$ cat src/rtl/neo_frame_ctrl.sv
// neo_frame_ctrl: frame sequencer and NEO spike detector.
// Streams one frame of M signed samples from a synchronous sample memory,
// computes psi[n] = x[n]^2 - x[n-1]*x[n+1] for n = 1..M-2 with one shared
// signed multiplier (x[n]^2 in SQ, x[n-1]*x[n+1] in CROSS), and flags
// spikes where psi exceeds a latched threshold, with a refractory hold-off.
//
//   state   | meaning
//   --------+-----------------------------------------------------------
//   S_IDLE  | waiting for start; threshold latched on accepted start
//   S_FETCH | read request for the sample at the sample counter
//   S_LOAD  | shift returned sample into the 3-sample window
//   S_SQ    | acc <= x_cur * x_cur
//   S_CROSS | psi = acc - x_prev * x_next, spike decision, output strobe
//   S_DONE  | one-cycle done pulse, back to idle
module neo_frame_ctrl #(
    parameter int N     = 16,
    parameter int M     = 16,
    parameter int REF   = 2,
    parameter int CNT_W = 8
) (
    input  logic                    Clk,
    input  logic                    reset,
    input  logic                    start,
    input  logic                    abort,
    input  logic signed [2*N:0]     threshold,
    output logic                    mem_rd_en,
    output logic [$clog2(M)-1:0]    mem_addr,
    input  logic signed [N-1:0]     mem_rdata,
    output logic                    neo_valid,
    output logic signed [2*N:0]     neo_out,
    output logic                    spike,
    output logic [$clog2(M)-1:0]    spike_idx,
    output logic [CNT_W-1:0]        spike_count,
    output logic                    busy,
    output logic                    done
);

    localparam int ADDR_W = $clog2(M);
    // one extra bit so the sample counter can reach M itself
    localparam int SC_W   = ADDR_W + 1;
    localparam int REF_W  = (REF > 0) ? $clog2(REF + 1) : 1;

    generate
        if (M < 3) begin : g_bad_m
            $error("neo_frame_ctrl: M must be at least 3");
        end
    endgenerate

    typedef enum logic [2:0] {
        S_IDLE  = 3'd0,
        S_FETCH = 3'd1,
        S_LOAD  = 3'd2,
        S_SQ    = 3'd3,
        S_CROSS = 3'd4,
        S_DONE  = 3'd5
    } state_t;

    state_t state, state_nxt;

    logic signed [2*N:0]   thr;
    logic signed [N-1:0]   x_prev, x_cur, x_next;
    logic signed [2*N-1:0] acc;
    logic [SC_W-1:0]       scnt;
    logic [REF_W-1:0]      refr;

    logic signed [N-1:0]   mul_a, mul_b;
    logic signed [2*N-1:0] prod;
    logic signed [2*N:0]   diff;
    logic                  hit;

    // state register
    always_ff @(posedge Clk or negedge reset) begin
        if (!reset) begin
            state <= S_IDLE;
        end else begin
            state <= state_nxt;
        end
    end

    // next-state decode; abort overrides every transition out of a busy state
    always_comb begin
        state_nxt = state;
        case (state)
            S_IDLE:  if (start) state_nxt = S_FETCH;
            S_FETCH: state_nxt = S_LOAD;
            // scnt is the count before this load; the window is full at 3
            S_LOAD:  state_nxt = (scnt >= SC_W'(2)) ? S_SQ : S_FETCH;
            S_SQ:    state_nxt = S_CROSS;
            S_CROSS: state_nxt = (scnt < SC_W'(M)) ? S_FETCH : S_DONE;
            S_DONE:  state_nxt = S_IDLE;
            default: state_nxt = S_IDLE;
        endcase
        if (abort && (state != S_IDLE)) state_nxt = S_IDLE;
    end

    // shared multiplier operand select and psi / spike decision
    always_comb begin
        mul_a = x_prev;
        mul_b = x_next;
        if (state == S_SQ) begin
            mul_a = x_cur;
            mul_b = x_cur;
        end
        prod = mul_a * mul_b;
        diff = {acc[2*N-1], acc} - {prod[2*N-1], prod};
        hit  = (refr == '0) && (diff > thr);
    end

    // window, accumulator, counters and registered results
    always_ff @(posedge Clk or negedge reset) begin
        if (!reset) begin
            thr         <= '0;
            x_prev      <= '0;
            x_cur       <= '0;
            x_next      <= '0;
            acc         <= '0;
            scnt        <= '0;
            refr        <= '0;
            neo_valid   <= 1'b0;
            neo_out     <= '0;
            spike       <= 1'b0;
            spike_idx   <= '0;
            spike_count <= '0;
        end else begin
            neo_valid <= 1'b0;
            case (state)
                S_IDLE: begin
                    if (start) begin
                        thr         <= threshold;
                        spike_count <= '0;
                        refr        <= '0;
                        scnt        <= '0;
                    end
                end
                S_LOAD: begin
                    x_prev <= x_cur;
                    x_cur  <= x_next;
                    x_next <= mem_rdata;
                    scnt   <= scnt + SC_W'(1);
                end
                S_SQ: begin
                    acc <= prod;
                end
                S_CROSS: begin
                    // an abort landing on CROSS produces no further output
                    if (!abort) begin
                        neo_out   <= diff;
                        spike_idx <= scnt[ADDR_W-1:0] - ADDR_W'(2);
                        neo_valid <= 1'b1;
                        spike     <= hit;
                        if (hit) begin
                            refr <= REF_W'(REF);
                            if (spike_count != '1) spike_count <= spike_count + CNT_W'(1);
                        end else if (refr != '0) begin
                            refr <= refr - REF_W'(1);
                        end
                    end
                end
                default: ;
            endcase
        end
    end

    assign mem_rd_en = (state == S_FETCH);
    assign mem_addr  = mem_rd_en ? scnt[ADDR_W-1:0] : '0;
    assign busy      = (state == S_FETCH) || (state == S_LOAD) ||
                       (state == S_SQ)    || (state == S_CROSS);
    assign done      = (state == S_DONE);

endmodule

$ cat config.mk
export PLATFORM = asap7
export DESIGN_NAME = neo_frame_ctrl
export DESIGN_NICKNAME = d
export VERILOG_FILES = /design/src/rtl/neo_frame_ctrl.sv
export SDC_FILE = /design/constraint.sdc
export NUM_CORES = 1
export LEC_CHECK = 0
export BUFFER_PORTS_ARGS = -buffer_cell BUFx4_ASAP7_75t_R
export CAP_MARGIN = 20
export CORE_ASPECT_RATIO = 2
export CORE_MARGIN = 1
export CORE_UTILIZATION = 51
export CORNER = WC
export CTS_CLUSTER_DIAMETER = 5
export DETAILED_ROUTE_END_ITERATION = 10
export PLACE_DENSITY = 0.82
export SETUP_SLACK_MARGIN = 50.0
export SLEW_MARGIN = 20
export SYNTH_ARGS = -nofsm -noshare
export SYNTH_HDL_FRONTEND = slang
export SYNTH_SLANG_ARGS = --single-unit
$ cat constraint.sdc
# times in ps, capacitances in fF
create_clock -name Clk -period 2370 [get_ports Clk]
set_clock_uncertainty 15 [all_clocks]
set_input_delay 355.5 -clock Clk [delete_from_list [all_inputs] [get_ports Clk]]
set_output_delay 355.5 -clock Clk [all_outputs]
set_load 2 [all_outputs]
# == Word-level counts from Yosys, hierarchy flattened ==
# Index checks and enable logic that the tools add are counted.
# op_classes
add_sub_neg,5
mul,1
n_lt_le_gt_ge,3
n_eq_ne,12
n_mux,22
bitwise_logic,1
reduce_logical,16
# ops
op,count
33-bit greater-than comparator,1
32-bit by 32-bit subtractor with 33-bit output,1
16-bit by 16-bit multiplier with 32-bit output,1
16-bit two-way mux,2
8-bit two-way mux,4
8-bit one-hot mux with 2 select lines,1
3-bit one-hot mux with 5 select lines,1
2-bit two-way mux,5
5-bit one-hot mux with 2 select lines,1
3-bit two-way mux,3
"8-bit by 1-bit adder with 8-bit output, second input constant",1
"2-bit != test, second input constant",4
"8-bit != test, second input constant",1
"3-bit by 2-bit == test with 1-bit output, second input constant",2
"3-bit == test, second input constant",2
"3-bit != test, second input constant",2
2-bit AND reduction,3
2-bit nonzero test,3
"5-bit by 1-bit adder with 5-bit output, second input constant",1
"5-bit by 2-bit >= comparator with 1-bit output, second input constant",1
"5-bit < comparator, second input constant",1
5-bit two-way mux,1
5-bit AND reduction,1
4-bit two-way mux,1
other kinds (12),16
# totals
reg_bits,170
in_bits,53
wordCells,73

# == Depth between registers and ports, before layout ==
# Gate-level depths: netlist (run 1).
# depth
word_depth,9
mapped_depth,46

# == Least setup slack after synthesis (run 1) ==
# Ideal clock, no wire load.
# synth_path
path_kind,flip-flop to flip-flop
startpoint,register state[2]
endpoint,register spike_count[4]
arrival_ps,2294.8
setup_slack_ps,24.7
path_stages_with_launch,43
path_cell_list,DFFASRHQNx1 > BUFx4f > INVx3 > OR3x1 > BUFx2 > BUFx2 > BUFx2 > BUFx2 > AOI21x1 > BUFx2 > NAND2x1 > FAx1 > FAx1 > NOR2x1 > FAx1 > XNOR2x2 > FAx1 > INVx1 > (+7 left out) > OAI21x1 > NAND3x1 > AO21x1 > OA211x2 > OR5x1 > OA211x2 > AOI211x1 > AOI211x1 > OA211x2 > BUFx6f > OA211x2 > OR4x1 > AND4x1 > AO31x2 > AO221x1 > NAND2x1 > AND5x1 > AO221x2
# synth_via
elab_chain_cells,8
# synth_rtl
item,line_no,text
from (decl),58,"state_t state, state_nxt;"
from (signal assigned),76,state <= state_nxt;
3-bit by 2-bit == test with 1-bit output,100,if (state == S_SQ) begin
16-bit two-way mux,100,
16-bit by 16-bit multiplier with 32-bit output,104,prod = mul_a * mul_b;
32-bit by 32-bit subtractor with 33-bit output,105,"diff = {acc[2*N-1], acc} - {prod[2*N-1], prod};"
33-bit greater-than comparator,106,hit = (refr == '0) && (diff > thr);
1-bit logical AND,106,
2-bit != test (no source line),-,
5-bit AND reduction (no source line),-,
to (signal assigned),153,if (spike_count != '1) spike_count <= spike_count + CNT_W'(1);
to (decl),33,"output logic [CNT_W-1:0] spike_count,"
# Parallel ways exist; a longest one is shown, timed or not.
# A chain may end at the register's enable or synchronous reset.

# == Worst setup path after layout (run 1) ==
# layout_path
startpoint,register state[1]
endpoint,register spike_count[2]
# The elaborated chain is that of the path after synthesis.

==> results.cfg, run 1 <==
[placed_design]
dp_worst_setup_slack_ps = -23.0
io_buffers = 106
place_area_um2 = 342
place_congestion = 0.648
detailed_place_hpwl_um = 6250

[timing]
slew_viol_final = 0
hold_viol_final = 0
setup_slack_ps = 107
max_freq_mhz = 442
fin_crit_ps = 2263
worst_pin_slew_ps = 286
period_share_pct = 95.5
setup_viol = 0
rsz0062_at_grt = false
relSlewSlack_pct = 10.6

[floorplan]
die_h_um = 37.3
die_width_um = 19.7
start_util_pct = 51.5
dieArea_um2 = 734
core_um2 = 618
std_cell_rows = 130
pin_count = 107

[drt]
dr.pass1.iters = 4
drc = 0
viasPerCell = 7.29
antenna_left = 0
wl_per_cell_um = 2.32
drtIter0Drc = 534
wl_um = 7410
vias = 23200

[synth]
syn_area_um2 = 318
ys.flop_type = DFFASRHQNx1
ys_ff_latch = 170
synth_area_leader_cell = DFFASRHQNx1
syn_avg_cell_area_um2 = 0.122
yosysUniqueCellTypes = 47
synth_common_cells = INVx1, AND2x2, FAx1, DFFASRHQNx1, NAND2x1
yosysWarnings = 1
synth_area_leaders = DFFASRHQNx1, FAx1, AND2x2, INVx1, XNOR2x2
synth-seq-area-share_pct = 20.2
postSynth.asyncResetShare_pct = 100
synth_cells = 2621
yosysMostFrequentCell = INVx1
synth_top_area_share_pct = 20.2

[setup_path]
worstPathArrival_ps = 2334
crit_type = register to register
crit_path_frequent_cell = FAx1
r2r-start = state[1]
crit_path_top_delay_cell = FAx1
cp-startpoint = state[1]
path_max_fanout = 14
cp-start-kind = register
critical_path_required_ps = 2441
endpoint_kind = register
critPathMaxStageDelay_ps = 118
reg2reg_slack_ps = 107

[final_layout]
n_antenna_cell = 0
fin_util_pct = 57.3
fillers = 2947
syn_to_final_growth_pct = 11.2
drive_above_1_share_pct = 35.2
stdcell_area_um2 = 354
finalNetCount = 3205

[grt]
track_usage_pct = 12.3
grt_pass1_wl_um = 11600
grt_max_degree = 73
overflow = 0
grt_pass1_vias = 22900

[clocking]
cts_num_sinks = 170
clk_latency_ps = 125
path_clk_slew_ps = 22
cts_hold_buf = 0
numCtsBuffers = 17
cts_buffer_depth = 2
cts_tree = built
cts_max_level = 4
cts-root-buf = BUFx8

[hold_path]
hp-start = x_prev[6]
hp-class = register to register

[run_status]
status = finished, final reports clean

[job]
maxCapViolCount = 0
==> timing repair <==
item / CTS / global route
resized for setup: 4 / 8
pin swaps: 5 / 17
gates cloned: 0 / 0
setup buffers: 4 / 28
endpoints found under the setup margin: 10 / 9
==> final timing paths <==
path | end | cells after the start
min in group asynchronous | spike_count[4] | 1
max in group asynchronous | neo_out[15] | 2
worst max register to register | spike_count[2] | 36
worst min-delay path | x_prev[6] | 1
worst max-delay path | spike_count[2] | 36
worst min register to register | x_prev[6] | 1
==> cells by family after synthesis <==
family	count (synthesis)	share of synthesized area [%]
buffers and inverters	575	9.02
adders and majority gates	291	17.4
DFF	170	20.2
xor gates and xnor gates	205	10.3
AOI/OAI and AO/OA	494	17.7
other	1	0.0137
and+or+nand+nor	885	25.2
==> critical path, delay by kind of cell, from the launching register on <==
family	cells	cell delay, ps
AOI/OAI and AO/OA	14	741
xor gates and xnor gates	1	77
adders and majority gates	7	545
buffers and inverters	4	171
DFF	1	115
and+or+nand+nor	10	551
==> cell type report <==
class	count	area [um2]	share of cell area (%)
multi-input cells	1875	225	63.7
flip-flops and latches	170	64.4	18.2
inverters	462	20.3	5.73
repair buffers	218	20.1	5.69
well taps	260	7.58	2.14
tie cells	170	7.44	2.10
clock buffers	19	5.72	1.61
clock inverters	13	3.05	0.861
==> metal layers <==
layer	part of all wire (%)	routed length, um	vias to the layer above	GRT usage, %
M2	24	1790	13200	19.8
M7	0.26	19	-	0.242
M3	61	4550	1427	31.3
M4	6.9	514	273	1.39
M5	7.2	534	8	6.22
M1	-	-	8301	-
M6	0	0	8	0.00857
==> state kept, by name, indices dropped and copies added (netlist names), 4 cells and up <==
name	cells
neo_out	33
thr	33
acc	32
x_cur	16
x_next	16
x_prev	16
spike_count	8
scnt	5
spike_idx	4
==> layout by cell type (no fill, tap or decap), types with 15 or more instances in the layout <==
cell type | synthesis | routed
AND4x1 | 21 | 20
AND2x2 | 281 | 281
OA211x2 | 36 | 36
AOI21x1 | 80 | 80
AND3x1 | 88 | 87
AO21x1 | 157 | 157
OR2x2 | 51 | 51
NOR2x1 | 145 | 144
AND5x1 | 16 | 16
XOR2x2 | 82 | 82
AO221x1 | 15 | 15
DFFASRHQNx1 | 170 | 170
BUFx4 | 0 | 105
INVx1 | 459 | 458
NAND2x1 | 163 | 162
OAI21x1 | 29 | 29
OR3x1 | 66 | 66
FAx1 | 238 | 238
BUFx16f | 0 | 16
BUFx2 | 105 | 78
TIEHIx1 | 1 | 170
MAJx2 | 53 | 53
XNOR2x2 | 123 | 123
BUFx3 | 5 | 23
OR4x1 | 21 | 21
OA21x2 | 99 | 99
==> through the flow <==
step	instances	hold WS, ps	TNS (ps)
after floorplan	2790	69.7	0
after global placement	3118	72.0	0
after detailed placement	3123	74.2	-105
after CTS	3159	73.5	0
after global routing	3187	74.4	0
final	3187	73.0	0
Power of run 1 is left out: the tool's default activity adds up to more than one toggle a clock period on the data nets, which glitch-free logic cannot reach.
==> run 2, diff against run 1 <==
- BUFFER_PORTS_ARGS: -buffer_cell BUFx4_ASAP7_75t_R -> not set
- CORE_ASPECT_RATIO: 2 -> not set
- DONT_BUFFER_PORTS: not set -> 1
- PLACE_DENSITY: 0.82 -> 0.71
==> results.cfg, run 2 (same netlist as run 1, synthesis figures left out) <==
[grt]
grt_pass1_wl_um = 10500
grt_max_degree = 171
grt_pass1_vias = 20600
track_usage_pct = 10.9
overflow = 0

[floorplan]
die_width_um = 27.0
start_util_pct = 51.4
std_cell_rows = 92
dieArea_um2 = 728
pin_count = 107
die_h_um = 27.0
core_um2 = 620

[clocking]
path_clk_slew_ps = 25
cts_tree = built
cts_max_level = 4
clk_latency_ps = 123
cts_num_sinks = 170
numCtsBuffers = 17
cts-root-buf = BUFx8
cts_buffer_depth = 2
cts_hold_buf = 0

[final_layout]
fin_util_pct = 55.6
layout_common_cells = INVx1, AND2x2, FAx1, DFFASRHQNx1, TIEHIx1
n_antenna_cell = 0
mostFrequentLayoutCell = INVx1
finalNetCount = 3140
drive_above_1_share_pct = 33.7
top_regs = neo_out: 33 flops, thr: 33 flops, acc: 32 flops
syn_to_final_growth_pct = 8.12

[drt]
drtIter0Drc = 709
viasPerCell = 7.45
drc = 0
wl_per_cell_um = 2.14
vias = 22700
m4_length_um = 638
drt-m2-wl_um = 2400
antenna_left = 0
wl_m3_um = 3360
wl_um = 6520
highest_layer = M6
dr.pass1.iters = 4

[setup_path]
cp-start-kind = register
critical_path_required_ps = 2443
worstPathArrival_ps = 2323
critPathMaxStageDelay_ps = 111
crit_path_top_delay_cell = DFFASRHQNx1
path_max_fanout = 34
reg2reg_slack_ps = 119
crit_path_frequent_cell = FAx1
endpoint_kind = register
crit_type = register to register

[timing]
worst_pin_slew_ps = 249
relSlewSlack_pct = 22.1
setup-tns-final_ps = 0
rsz0062_at_grt = false
setup_viol = 0
fin_crit_ps = 2251
hold_viol_final = 0
setup_slack_ps = 119
max_freq_mhz = 444
slew_viol_final = 0
period_share_pct = 95.0

[placed_design]
place_congestion = 0.588
detailed_place_hpwl_um = 5290
io_buffers = 0
dp_worst_setup_slack_ps = 17.8

[job]
maxCapViolCount = 0

[run_status]
status = finished, final reports clean

[hold_path]
hp-class = register to register
## run 2: worst paths after layout
check                                 from             end  depth (start not counted)
worst max-delay path              state[1]  spike_count[5]                         41
worst min-delay path            x_prev[12]      x_prev[12]                          1
worst max register to register    state[1]  spike_count[5]                         41
worst min register to register  x_prev[12]      x_prev[12]                          1
max in group asynchronous            reset      x_prev[13]                          0
min in group asynchronous            reset  spike_count[4]                          0
## run 2: metrics by stage
stage / hold slack (ps) / std cells / area [um2]
after floorplan: 69.7 / 2790 / 326
after global placement: 72.5 / 2924 / 328
after detailed placement: 73.4 / 2927 / 328
after CTS: 73.2 / 2985 / 338
after global routing: 76.5 / 3046 / 344
final: 73.4 / 3046 / 344
## run 2: area by class of cell
type                            instances  area [um2]
Sequential cell                       170        64.4
Fill cell                            3177         275
Multi-Input combinational cell       1875         225
Clock inverter                         13        2.29
Tie cell                              170        7.44
Timing Repair Buffer                  153        13.4
Clock buffer                           19        5.69
Tap cell                              184        5.37
Inverter                              462        20.3
## run 2: what timing repair did
| action | in CTS | in global routing |
|---|---|---|
| resized for setup | 0 | 15 |
| setup buffers | 26 | 55 |
| pin swaps | 14 | 37 |
| setup endpoints to repair | 6 | 10 |
| cloned | 0 | 0 |
## run 2: worst max-delay path: cells and delay by family (launching register included)
| kind | cells | cell delay [ps] |
|---|---|---|
| AO/OA/AOI/OAI | 13 | 666 |
| buffers and inverters | 8 | 344 |
| XOR/XNOR | 4 | 206 |
| adder cells (fa/ha/maj) | 6 | 354 |
| flip-flops | 1 | 111 |
| AND/OR/NAND/NOR | 10 | 495 |
## run 2: metal layers
layer,track usage (%),up-vias
M5,2.06,2
M3,22.3,1372
M2,26.6,13000
M6,0,0
M7,0,-
M4,2.01,105
M1,-,8175
Power of run 2 is left out for the same reason.
